[config.mk]
export PLATFORM = asap7
export DESIGN_NAME = p1v_reset_ctrl
export DESIGN_NICKNAME = d
export VERILOG_FILES = /design/src/rtl/p1v_reset_ctrl.sv
export SDC_FILE = /design/constraint.sdc
export NUM_CORES = 1
export LEC_CHECK = 0
export BUFFER_PORTS_ARGS = -buffer_cell BUFx2_ASAP7_75t_R
export CAP_MARGIN = 10
export CORE_ASPECT_RATIO = 1.75
export CORE_UTILIZATION = 35
export CORNER = BC
export CTS_CLUSTER_SIZE = 20
export DETAILED_ROUTE_END_ITERATION = 10
export GPL_TIMING_DRIVEN = 0
export SLEW_MARGIN = 10
export SYNTH_ARGS = -nofsm -noshare
export SYNTH_HDL_FRONTEND = slang
export SYNTH_SLANG_ARGS = --single-unit
export TNS_END_PERCENT = 20
[constraint.sdc]
# times in ps, capacitances in fF
create_clock -name clock_160 -period 630 [get_ports clock_160]
set_input_delay 126 -clock clock_160 [delete_from_list [all_inputs] [get_ports clock_160]]
set_output_delay 126 -clock clock_160 [all_outputs]
set_load 5 [all_outputs]
[src/rtl/p1v_reset_ctrl.sv]
// Reset sequencer for the p1v core: syncs/debounces resn_raw, enforces POR/min-pulse/release widths, holds reset on PLL loss.
// Optional watchdog is compiled in with P1V_RESET_WDT_EN; inp_resn is registered off the FSM state (high only in RUN).
module p1v_reset_ctrl #(
    parameter int unsigned POR_CYCLES      = 160000,
    parameter int unsigned DEBOUNCE_CYCLES = 1600,
    parameter int unsigned MIN_PULSE       = 16000,
    parameter int unsigned RELEASE_CYCLES  = 1600,
    parameter int unsigned WDT_CYCLES      = 16000000
) (
    input  logic       clock_160,
    input  logic       reset,
    input  logic       resn_raw,
    input  logic       pll_locked,
    input  logic       wdt_kick,
    output logic       inp_resn,
    output logic [1:0] rst_cause,
    output logic [7:0] reset_count,
    output logic       in_reset
);

    localparam int unsigned CNT_W = 24;
    localparam int unsigned DEB_W = $clog2(DEBOUNCE_CYCLES + 1);
    localparam logic [CNT_W-1:0] POR_LAST = CNT_W'(POR_CYCLES - 1);
    localparam logic [CNT_W-1:0] MIN_LAST = CNT_W'(MIN_PULSE - 1);
    localparam logic [CNT_W-1:0] REL_LAST = CNT_W'(RELEASE_CYCLES - 1);
    localparam logic [CNT_W-1:0] WDT_LAST = CNT_W'(WDT_CYCLES - 1);
    localparam logic [DEB_W-1:0] DEB_LAST = DEB_W'(DEBOUNCE_CYCLES - 1);

    typedef enum logic [1:0] {
        S_POR     = 2'd0,
        S_RUN     = 2'd1,
        S_ASSERT  = 2'd2,
        S_RELEASE = 2'd3
    } state_t;

    state_t           r_state;
    state_t           w_next;
    logic [CNT_W-1:0] r_cnt;
    logic             r_resn_s1;
    logic             r_resn_s2;
    logic             r_pll_s1;
    logic             r_pll_s2;
    logic             r_req_n_filt;
    logic [DEB_W-1:0] r_deb_cnt;
    logic             r_inp_resn;
    logic [1:0]       r_rst_cause;
    logic [7:0]       r_reset_count;
    logic             w_wdt_expire;
    logic             w_cause_upd;
    logic [1:0]       w_cause_d;
    logic             w_count_inc;
    logic             w_inp_resn_d;
    logic             w_cnt_clr;
    logic             w_cnt_inc;

    always_ff @(posedge clock_160) begin
        if (reset) begin
            r_resn_s1 <= 1'b1;
            r_resn_s2 <= 1'b1;
            r_pll_s1  <= 1'b1;
            r_pll_s2  <= 1'b1;
        end else begin
            r_resn_s1 <= resn_raw;
            r_resn_s2 <= r_resn_s1;
            r_pll_s1  <= pll_locked;
            r_pll_s2  <= r_pll_s1;
        end
    end

    // The filtered request only follows s2 after it has differed for DEBOUNCE_CYCLES in a row.
    always_ff @(posedge clock_160) begin
        if (reset) begin
            r_req_n_filt <= 1'b1;
            r_deb_cnt    <= '0;
        end else if (r_resn_s2 == r_req_n_filt) begin
            r_deb_cnt <= '0;
        end else if (r_deb_cnt == DEB_LAST) begin
            r_req_n_filt <= r_resn_s2;
            r_deb_cnt    <= '0;
        end else begin
            r_deb_cnt <= r_deb_cnt + DEB_W'(1);
        end
    end

`ifdef P1V_RESET_WDT_EN
    logic             r_wdt_s1;
    logic             r_wdt_s2;
    logic             r_wdt_s3;
    logic [CNT_W-1:0] r_wdt_cnt;
    logic             w_kick;

    assign w_kick = r_wdt_s2 ^ r_wdt_s3;

    always_ff @(posedge clock_160) begin
        if (reset) begin
            r_wdt_s1  <= 1'b1;
            r_wdt_s2  <= 1'b1;
            r_wdt_s3  <= 1'b1;
            r_wdt_cnt <= '0;
        end else begin
            r_wdt_s1 <= wdt_kick;
            r_wdt_s2 <= r_wdt_s1;
            r_wdt_s3 <= r_wdt_s2;
            if ((r_state != S_RUN) || w_kick) begin
                r_wdt_cnt <= '0;
            end else begin
                r_wdt_cnt <= r_wdt_cnt + CNT_W'(1);
            end
        end
    end

    assign w_wdt_expire = (r_state == S_RUN) && (r_wdt_cnt == WDT_LAST);
`else
    logic [CNT_W:0] w_unused_wdt;
    assign w_unused_wdt = {wdt_kick, WDT_LAST};
    assign w_wdt_expire = 1'b0;
`endif

    always_ff @(posedge clock_160) begin
        if (reset) begin
            r_state <= S_POR;
        end else begin
            r_state <= w_next;
        end
    end

    // PLL loss outranks everything but reset; watchdog outranks the external request.
    always_comb begin
        w_next      = r_state;
        w_cause_upd = 1'b0;
        w_cause_d   = r_rst_cause;
        w_count_inc = 1'b0;
        if (!r_pll_s2) begin
            w_next      = S_POR;
            w_cause_upd = 1'b1;
            w_cause_d   = 2'b11;
        end else begin
            case (r_state)
                S_POR: begin
                    if (r_cnt == POR_LAST) begin
                        if (!r_req_n_filt) begin
                            w_next      = S_ASSERT;
                            w_cause_upd = 1'b1;
                            w_cause_d   = 2'b01;
                        end else begin
                            w_next = S_RUN;
                        end
                    end
                end
                S_RUN: begin
                    if (w_wdt_expire) begin
                        w_next      = S_ASSERT;
                        w_cause_upd = 1'b1;
                        w_cause_d   = 2'b10;
                        w_count_inc = 1'b1;
                    end else if (!r_req_n_filt) begin
                        w_next      = S_ASSERT;
                        w_cause_upd = 1'b1;
                        w_cause_d   = 2'b01;
                        w_count_inc = 1'b1;
                    end
                end
                S_ASSERT: begin
                    if ((r_cnt == MIN_LAST) && r_req_n_filt) begin
                        w_next = S_RELEASE;
                    end
                end
                S_RELEASE: begin
                    if (!r_req_n_filt) begin
                        w_next      = S_ASSERT;
                        w_cause_upd = 1'b1;
                        w_cause_d   = 2'b01;
                        w_count_inc = 1'b1;
                    end else if (r_cnt == REL_LAST) begin
                        w_next = S_RUN;
                    end
                end
                default: w_next = S_POR;
            endcase
        end
    end

    always_comb begin
        w_inp_resn_d = (r_state == S_RUN);
        w_cnt_clr    = (w_next != r_state) || !r_pll_s2;
        w_cnt_inc    = (r_state != S_RUN) && !((r_state == S_ASSERT) && (r_cnt == MIN_LAST));
    end

    always_ff @(posedge clock_160) begin
        if (reset) begin
            r_cnt <= '0;
        end else if (w_cnt_clr) begin
            r_cnt <= '0;
        end else if (w_cnt_inc) begin
            r_cnt <= r_cnt + CNT_W'(1);
        end
    end

    always_ff @(posedge clock_160) begin
        if (reset) begin
            r_inp_resn    <= 1'b0;
            r_rst_cause   <= 2'b00;
            r_reset_count <= 8'd0;
        end else begin
            r_inp_resn <= w_inp_resn_d;
            if (w_cause_upd) begin
                r_rst_cause <= w_cause_d;
            end
            if (w_count_inc && (r_reset_count != 8'hFF)) begin
                r_reset_count <= r_reset_count + 8'd1;
            end
        end
    end

    assign inp_resn    = r_inp_resn;
    assign in_reset    = ~r_inp_resn;
    assign rst_cause   = r_rst_cause;
    assign reset_count = r_reset_count;

endmodule

==> impl_metrics.py, run 1 <==
metrics = {
    "outcome": {
        "outcome": "finished, final reports clean",
    },
    "drt": {
        "wl_per_cell_um": 1.54,
        "first_pass_iters": 4,
        "drt_iter0_drc": 34,
        "m3_wirelength_um": 352,
        "wl_m2_um": 233,
        "wl_um": 631,
        "vias": 2421,
        "ant_nets": 0,
        "dr_wl_m4_um": 27,
        "drc": 0,
        "top_layer_used": "M5",
        "via_per_inst": 5.89,
    },
    "critical_path": {
        "r2r-end": "r_cnt[20]$_SDFFE_PP0P_",
        "reg2reg_from": "r_cnt[1]$_SDFFE_PP0P_",
        "worst_ep_required_time_ps": 668,
        "crit_fanout": 8,
        "crit_type": "register to register",
        "cp_data_arrival_time_ps": 292,
        "start_kind": "register",
        "rrSetupSlack_ps": 376,
        "end_kind": "register",
        "reg2reg_depth": 7,
    },
    "clock_tree": {
        "cts_hold_buf": 0,
        "ctsResizeCount": 0,
        "cts_made_buffers": 5,
        "clock_path_buffers": 2,
        "htree_levels": 2,
        "clock-root-buffer": "BUFx4",
        "clk_latency_ps": 47,
        "clkTransAtPathRegs_ps": 23,
        "post-cts-setup-buffer-count": 0,
        "cts.sinks": 53,
        "cts_tree": "built",
    },
    "yosys": {
        "synth_compound_area_frac": 0.0680,
        "synth_area_um2": 37.5,
        "synth_warnings": 1,
        "synth_top_cell_area_share": 0.412,
        "synthDistinctLibCells": 28,
        "synthAdderAreaFrac": 0,
        "synth_top_cell_by_area": "DFFHQNx1",
        "synth_comb_area_leader": "simple AND/OR/NAND/NOR gates",
        "synth-simple-area-share": 0.378,
        "ys_top_cells_by_area": "DFFHQNx1 (41%), AND3x1 (7.0%), NAND2x1 (5.4%), XNOR2x2 (5.1%), OR3x1 (4.7%)",
        "synth_commonest_cells": "DFFHQNx1 (53), INVx1 (31), AND3x1 (30)",
        "synth.avg_cell_area_um2": 0.130,
        "syn_nets": 293,
        "ys_ff_latch": 53,
        "synth_cells": 288,
        "synth_xor_area_frac": 0.0770,
        "synthArstFlopShare": 0,
        "synth_top_flop_cell": "DFFHQNx1",
        "ys_seq_area_frac": 0.412,
        "synth.most_common_cell": "DFFHQNx1",
    },
    "power": {
        "internal-power_mw": 0.176,
        "ir_drop_uv": 1300,
        "p_leak_nw": 27.4,
        "power.density_mw_per_mm2": 5370,
        "combPwrFrac": 0.044,
        "seqPwrFrac": 0.560,
        "netSwitchingPower_mw": 0.0532,
        "power.total_mw": 0.229,
        "pwr-share-clk": 0.395,
        "switching_share": 0.232,
    },
    "timing": {
        "tightest_slew_ps": 44.5,
        "fin_crit_ps": 254,
        "rsz0062_at_grt": "no",
        "clock_skew_ps": 4.33,
        "period_share": 0.403,
        "slew_headroom": 0.861,
        "fmax_mhz": 3930,
        "setup_violations": 0,
        "hold_violations": 0,
        "maxSlewViolCount": 0,
        "tns_ps": 0,
    },
    "layout": {
        "insertedDiodeCount": 0,
        "nets": 315,
        "area_growth_pct": 13.8,
        "drive_gt1_frac": 0.331,
        "instances_no_fill": 411,
    },
    "min_path": {
        "hp-start": "r_resn_s1$_SDFF_PP1_",
        "whs_path_depth": 1,
        "hp-class": "register to register",
        "whs_endpoint": "r_resn_s2$_SDFF_PP1_",
    },
    "die": {
        "boundaryPins": 17,
        "die_h_um": 15.7,
        "die_w_um": 9.82,
        "row_count": 50,
        "core_um2": 105,
        "die_area_um2": 154,
        "start_util": 0.357,
    },
    "flow_run": {
        "maxCapViolations": 0,
    },
    "grt": {
        "first_global_vias": 2462,
        "grt_use_total": 0.0524,
        "grt_pass1_wl_mm": 1.06,
        "grt_overflow": 0,
        "grt_max_degree": 19,
    },
    "place": {
        "dpl.hpwl_um": 472,
        "io_buffers": 15,
        "dp_cells": 403,
        "gp_congestion": 0.505,
    },
}
per-stage QoR:
stage | cell area [um^2] | worst slack (ps) | hold WS, ps | utilization
2_1_floorplan | 37.5 | 382 | 30.4 | -
3_3_place_gp | 41.5 | 352 | 30.9 | 0.395
3_5_place_dp | 41.5 | 351 | 30.7 | 0.395
4_1_cts | 42.7 | 376 | 30.2 | 0.407
5_1_grt | 42.7 | 370 | 30.8 | 0.407
6_report | 42.7 | 376 | 29.3 | 0.407
critical path, cell delays in order, from the launching register on:
cell and delay, ps:
DFFHQNx1 47, OR4x2 44, OR4x1 39, OR3x1 24
BUFx3 19, OR4x1 32, XOR2x2 27, AND2x4 13
layer usage:
layer	global-route usage	up-vias
M1	-	1009
M6	0	0
M4	0.0131	19
M7	0	-
M3	0.127	68
M5	0.0201	0
M2	0.0911	1325
registers in the layout, summed over array words and instances (netlist names):
signal        flops
inp_resn          1
r_cnt            24
r_deb_cnt        11
r_pll_s1          1
r_pll_s2          1
r_req_n_filt      1
r_resn_s1         1
r_resn_s2         1
r_state           2
reset_count       8
rst_cause         2
cells in the final DEF, fill, tap and decap left out:
cell and n:
NAND2x2 1, XNOR2x2 12, AND4x1 8, OA21x2 11, OR2x2 13, BUFx24 1
OR3x1 20, BUFx4 5, NAND2x1 23, OR4x1 14, BUFx3 2, XOR2x2 6
INVx6 2, BUFx6f 1, OA211x2 2, AOI21x1 2, BUFx4f 1, AND4x2 1
OR5x1 5, AND2x4 7, AO21x1 3, AND2x2 13, AND3x1 30, OR4x2 1
NAND3x1 1, AND5x1 2, DFFHQNx1 53, OAI21x1 6, NOR2x1 10, INVx1 31
BUFx2 24
cell families (layout without fill, tap and decap cells):
logic type	Yosys count	count (layout)
AOI/OAI and AO/OA	24	24
DFF	53	53
xor gates and xnor gates	18	18
and+or+nand+nor	149	149
buffers and inverters	44	67
layout make-up:
class                           count  area (um^2)
Sequential cell                    53         15.5
Clock inverter                      2        0.233
Buffer                             13         1.09
Multi-Input combinational cell    191         19.6
Inverter                           31         1.36
Timing Repair Buffer               15         1.09
Fill cell                         550         62.3
Clock buffer                        6        0.948
Tap cell                          100         2.92
how the worst max path moves through the flow:
stage | startpoint | to | depth (start not counted)
after floorplan | reset | r_cnt[18]$_SDFFE_PP0P_ | 6
after global placement | reset | r_cnt[21]$_SDFFE_PP0P_ | 7
after detailed placement | reset | r_cnt[18]$_SDFFE_PP0P_ | 7
after CTS | reset_count[5]$_SDFFE_PP0P_ | reset_count[5] | 2
after global routing | r_cnt[1]$_SDFFE_PP0P_ | r_cnt[20]$_SDFFE_PP0P_ | 7
final | r_cnt[1]$_SDFFE_PP0P_ | r_cnt[20]$_SDFFE_PP0P_ | 7
power by group through the flow:
stage / combinational, mW / clock (mW) / sequential [mW]
after global routing: 0.0106 / 0.0949 / 0.129
after floorplan: 0.00846 / 0 / 0.134
final: 0.0101 / 0.0906 / 0.128
after detailed placement: 0.0102 / 0 / 0.134
after CTS: 0.0103 / 0.0925 / 0.128
after global placement: 0.0102 / 0 / 0.134
Power figures use the tool's default switching activity.
==> run 2, diff against run 1 <==
Clock period 630 ps to 210 ps, I/O delays scaled along.
==> run 2 against run 1 <==
Effect of this change: the run now ends with setup timing unresolved; routed wire length is 1.4% higher; global-route usage is 0.11 points higher; worst setup slack worse by 400 ps; final area is 4.1% higher; flip-flop and latch count stayed put; clock power grew to 2.9 times the previous value; hold slack worse by 21 ps; clock skew is 0.88 ps lower; utilization is 1.7 points higher; via count is 1.2% higher; combinational power grew to 3.6 times the previous value; critical path type unchanged; critical endpoint is now r_cnt[15]$_SDFFE_PP0P_; largest power group unchanged; highest routed layer unchanged.
==> impl_metrics.py, run 2 (synthesized netlist as in run 1, its figures left out) <==
metrics = {
    "timing": {
        "setup_violations": 25,
        "period_share": 1.10,
        "setup_ws_ps": -20.8,
        "fin_crit_ps": 231,
        "tightest_slew_ps": 44.3,
        "rsz0062_at_grt": "yes",
        "maxSlewViolCount": 0,
        "hold_violations": 0,
        "clock_skew_ps": 3.45,
        "tns_ps": -449,
        "slew_headroom": 0.862,
        "fmax_mhz": 4330,
    },
    "grt": {
        "first_global_vias": 2465,
        "grt_use_total": 0.0535,
        "grt_max_degree": 17,
        "grt_overflow": 0,
        "grt_pass1_wl_mm": 1.08,
    },
    "drt": {
        "m3_wirelength_um": 378,
        "vias": 2449,
        "wl_m2_um": 224,
        "first_pass_iters": 3,
        "dr_wl_m4_um": 22,
        "via_per_inst": 5.70,
        "drc": 0,
        "ant_nets": 0,
        "top_layer_used": "M5",
        "wl_um": 640,
        "wl_per_cell_um": 1.49,
        "drt_iter0_drc": 75,
    },
    "clock_tree": {
        "cts_made_buffers": 5,
        "cts_hold_buf": 0,
        "clkTransAtPathRegs_ps": 24,
        "htree_levels": 2,
        "cts.sinks": 53,
        "cts_tree": "built",
        "clock_path_buffers": 2,
        "clock-root-buffer": "BUFx4",
        "clk_latency_ps": 45,
    },
    "die": {
        "start_util": 0.357,
        "core_um2": 105,
        "die_w_um": 9.82,
        "boundaryPins": 17,
        "die_area_um2": 154,
        "row_count": 50,
        "die_h_um": 15.7,
    },
    "flow_run": {
        "maxCapViolations": 0,
    },
    "place": {
        "dp_cells": 403,
        "dpl.hpwl_um": 469,
        "io_buffers": 15,
        "gp_congestion": 0.529,
    },
    "critical_path": {
        "cp_data_arrival_time_ps": 275,
        "crit_type": "register to register",
        "cp_slowest_stage_delay_ps": 46,
        "start_kind": "register",
        "crit_fanout": 5,
        "cp_slowest_cell": "DFFHQNx1",
        "cp_common_cell": "OR5x1",
        "end_kind": "register",
        "critPathBufInv": 1,
        "worst_ep_required_time_ps": 254,
        "worstPathCellList": "OR4x1 -> OR5x1 -> OR5x1 -> OR3x1 -> AND4x2 -> BUFx4f -> AND2x4",
        "crit_family": "simple AND/OR/NAND/NOR gates",
    },
    "power": {
        "p_leak_nw": 30.3,
        "ir_drop_uv": 3850,
        "power.total_mw": 0.683,
        "power.density_mw_per_mm2": 15400,
    },
    "layout": {
        "area_growth_pct": 18.5,
        "final_cell_mix": "DFFHQNx1 (52), INVx1 (31), AND3x1 (30)",
        "largest_reg_flops": 24,
        "insertedDiodeCount": 0,
        "drive_gt1_frac": 0.373,
        "nets": 334,
        "instances_no_fill": 430,
        "regMostFlops": "r_cnt",
        "n_fill_cell": 551,
        "layout_commonest_cell": "DFFHQNx1",
    },
    "outcome": {
        "outcome": "complete, but fails checks",
        "failed_checks": "setup timing",
    },
    "min_path": {
        "hp-class": "primary input to register",
    },
}
-- run 2: worst register-to-register path: stages (launching register included) --
cell	delay [ps]
DFFHQNx1	46
OR4x1	30
OR5x1	30
OR5x1	46
OR3x1	24
AND4x2	18
BUFx4f	20
AND2x4	16
-- run 2: final timing paths --
path,start,endpoint,slack [ps],cells past startpoint
max,r_cnt[6]$_SDFFE_PP0P_,r_cnt[15]$_SDFFE_PP0P_,-21,7
min,pll_locked,r_pll_s1$_SDFF_PP1_,8,2
max reg2reg,r_cnt[6]$_SDFFE_PP0P_,r_cnt[15]$_SDFFE_PP0P_,-21,7
min reg2reg,r_resn_s1$_SDFF_PP1_,r_resn_s2$_SDFF_PP1_,29,1
-- run 2: stage by stage --
step,area (um^2),worst slack (ps),hold WS [ps],util
6_report,44.5,-20.8,8.16,0.423
5_1_grt,44.5,-23.8,6.89,0.423
4_1_cts,44.4,-18.7,7.67,0.423
3_5_place_dp,41.6,-43.1,30.8,0.396
3_3_place_gp,41.6,-43.3,30.8,0.396
2_1_floorplan,37.6,-30.7,30.4,-
-- run 2: repair_timing --
item | 4_1_cts | 5_1_grt
setup endpoints to repair | 25 | 25
gates cloned | 2 | 0
setup buffers | 16 | 1
pin swaps | 9 | 4
resized for setup | 5 | 1
endpoints found under the hold margin | 0 | 0
-- run 2: where the power goes --
part           total, mW  switching, mW  leakage (nW)  internal [mW]
sequential         0.384        0.00236          8.62          0.382
combinational     0.0360         0.0168          20.7         0.0192
clock              0.263          0.128         0.973          0.135
total              0.683          0.147          30.3          0.536
-- run 2: layout make-up --
cell class / instances / area (um^2) / area share
Clock buffer: 7 / 1.06 / 0.0239
Tap cell: 100 / 2.92 / 0.0656
Buffer: 13 / 1.20 / 0.0269
Sequential cell: 53 / 15.5 / 0.348
Clock inverter: 1 / 0.0729 / 0.00164
Timing Repair Buffer: 34 / 2.78 / 0.0626
Multi-Input combinational cell: 191 / 19.6 / 0.441
Inverter: 31 / 1.36 / 0.0305
-- run 2: metal layers --
layer / track usage / up-vias
M5: 0.0185 / 0
M3: 0.130 / 51
M4: 0.0144 / 13
M7: 0 / -
M2: 0.0923 / 1338
M1: - / 1047
M6: 0 / 0
==> run 3, diff against run 2 <==
Settings changed: CORE_ASPECT_RATIO 1.75 to 1.4, CORE_UTILIZATION 35 to 45, PLACE_DENSITY set to 0.66.
==> run 3 against run 2 <==
Effect of this change: the run still ends with setup timing unresolved; global-route usage grew 0.92 points; total power grew 14%; sequential power is essentially flat; combinational power grew 1%; critical path depth shrank 1; clock-buffer cell count grew 1; non-clock buffer count grew 2; routed wire length shrank 5.3%; via count shrank 0.78%; sequential share of layout area shrank 0.28 points; die area shrank 19%; critical endpoint is now r_cnt[20]$_SDFFE_PP0P_; largest cell class unchanged; highest routed layer unchanged.
==> impl_metrics.py, run 3 (synthesized netlist as in run 1, its figures left out) <==
metrics = {
    "timing": {
        "slew_headroom": 0.859,
        "rsz0062_at_grt": "yes",
        "hold_violations": 0,
        "clock_skew_ps": 4.92,
        "maxSlewViolCount": 0,
        "setup_ws_ps": -21.6,
        "tns_ps": -431,
        "hold_slack_ps": 7.85,
        "fin_crit_ps": 232,
        "fmax_mhz": 4320,
        "setup_violations": 25,
        "tightest_slew_ps": 45.0,
        "period_share": 1.10,
    },
    "clock_tree": {
        "cts_made_buffers": 5,
        "clock-root-buffer": "BUFx2",
        "htree_levels": 2,
        "clkTransAtPathRegs_ps": 38,
        "cts_tree": "built",
        "cts.sinks": 53,
        "clock_path_buffers": 2,
        "clk_latency_ps": 45,
    },
    "place": {
        "io_buffers": 15,
        "gp_congestion": 0.505,
        "dpl.hpwl_um": 419,
        "place_ws_ps": -41.1,
        "place_area_um2": 40.9,
    },
    "die": {
        "boundaryPins": 17,
        "start_util": 0.464,
        "row_count": 39,
        "core_um2": 80.7,
        "die_w_um": 9.72,
        "die_area_um2": 124,
        "die_h_um": 12.8,
    },
    "critical_path": {
        "reg2reg_depth": 6,
        "r2r-end": "r_cnt[20]$_SDFFE_PP0P_",
        "reg2reg_from": "r_cnt[2]$_SDFFE_PP0P_",
        "cp_slowest_cell": "DFFHQNx1",
        "cp_common_cell": "OR4x1",
        "rrSetupSlack_ps": -22,
        "cp_slowest_stage_delay_ps": 44,
        "end_kind": "register",
        "worst_ep_required_time_ps": 247,
        "cp_data_arrival_time_ps": 268,
        "crit_fanout": 8,
        "worstPathCellList": "OR4x2 -> OR4x1 -> OR3x2 -> OR4x1 -> XOR2x2 -> AND2x4",
        "crit_type": "register to register",
        "start_kind": "register",
    },
    "power": {
        "p_leak_nw": 31.5,
        "power.density_mw_per_mm2": 17400,
        "ir_drop_uv": 7710,
        "power.total_mw": 0.778,
    },
    "drt": {
        "via_per_inst": 5.93,
        "vias": 2430,
        "wl_per_cell_um": 1.48,
        "wl_um": 606,
        "ant_nets": 0,
        "drt_iter0_drc": 29,
        "drc": 0,
        "first_pass_iters": 2,
    },
    "layout": {
        "multi_input_area_um2": 19.8,
        "largest_reg_flops": 24,
        "n_fill_cell": 438,
        "insertedDiodeCount": 0,
        "drive_gt1_frac": 0.383,
        "final_area_um2": 44.8,
        "seqCellArea_um2": 15.5,
        "layout_commonest_cell": "DFFHQNx1",
        "nets": 336,
        "area_growth_pct": 19.5,
        "regMostFlops": "r_cnt",
        "final_cell_mix": "DFFHQNx1 (52), INVx1 (31), AND3x1 (30)",
    },
    "grt": {
        "grt_use_total": 0.0627,
        "grt_pass1_wl_mm": 1.04,
        "grt_max_degree": 18,
        "grt_overflow": 0,
        "first_global_vias": 2375,
    },
    "outcome": {
        "outcome": "complete, but fails checks",
        "failed_checks": "setup timing",
    },
    "min_path": {
        "hp-class": "primary input to register",
        "hp-start": "resn_raw",
        "whs_endpoint": "r_resn_s1$_SDFF_PP1_",
        "whs_path_depth": 2,
    },
    "flow_run": {
        "maxCapViolations": 0,
    },
}
run 3: area by class of cell:
| type | count | area share |
|---|---|---|
| multi-input combinational | 191 | 0.443 |
| sequential | 53 | 0.345 |
| timing repair buffer | 37 | 0.0693 |
| tap | 78 | 0.0507 |
| clock buffer | 8 | 0.0374 |
| inverter | 31 | 0.0303 |
| buffer | 12 | 0.0244 |
run 3: worst max-delay path, delay by kind of cell, from the launching register on:
| kind | cells | cell delay, ps |
|---|---|---|
| XOR/XNOR | 1 | 26 |
| flip-flops | 1 | 44 |
| AND/OR/NAND/NOR | 5 | 151 |
run 3: power by group:
group	switching (mW)	total (mW)	internal [mW]	leakage, nW
Clock	0.132	0.356	0.224	1.59
Combinational	0.0171	0.0364	0.0193	21.3
Sequential	0.00239	0.386	0.383	8.62
Total	0.152	0.778	0.626	31.5
run 3: worst max-delay path by stage:
stage / to / from
global route: r_cnt[19]$_SDFFE_PP0P_ / r_cnt[3]$_SDFFE_PP0P_
finish: r_cnt[20]$_SDFFE_PP0P_ / r_cnt[2]$_SDFFE_PP0P_
detailed placement: r_cnt[23]$_SDFFE_PP0P_ / r_cnt[1]$_SDFFE_PP0P_
floorplan: r_cnt[23]$_SDFFE_PP0P_ / r_cnt[1]$_SDFFE_PP0P_
global placement: r_cnt[23]$_SDFFE_PP0P_ / r_cnt[1]$_SDFFE_PP0P_
CTS: r_cnt[20]$_SDFFE_PP0P_ / r_cnt[1]$_SDFFE_PP0P_
run 3: what timing repair did:
| action | CTS | global route |
|---|---|---|
| gates cloned | 2 | 0 |
| endpoints found under the setup margin | 25 | 28 |
| pin swaps | 18 | 7 |
| resized for setup | 5 | 4 |
| hold buffers | 0 | 0 |
| setup buffers | 18 | 2 |
run 3: metrics by stage:
step,utilization,std cells
final,0.555,410
after global placement,0.507,381
after CTS,0.550,409
after global routing,0.555,410
after floorplan,-,288
after detailed placement,0.507,381
run 3: per-layer routing:
layer	global-route usage	wire length [um]	vias to the layer above
M5	0.0198	11	0
M6	0	0	0
M3	0.137	325	70
M7	0	0	-
M2	0.130	241	1300
M1	-	-	1051
M4	0.0160	27	9
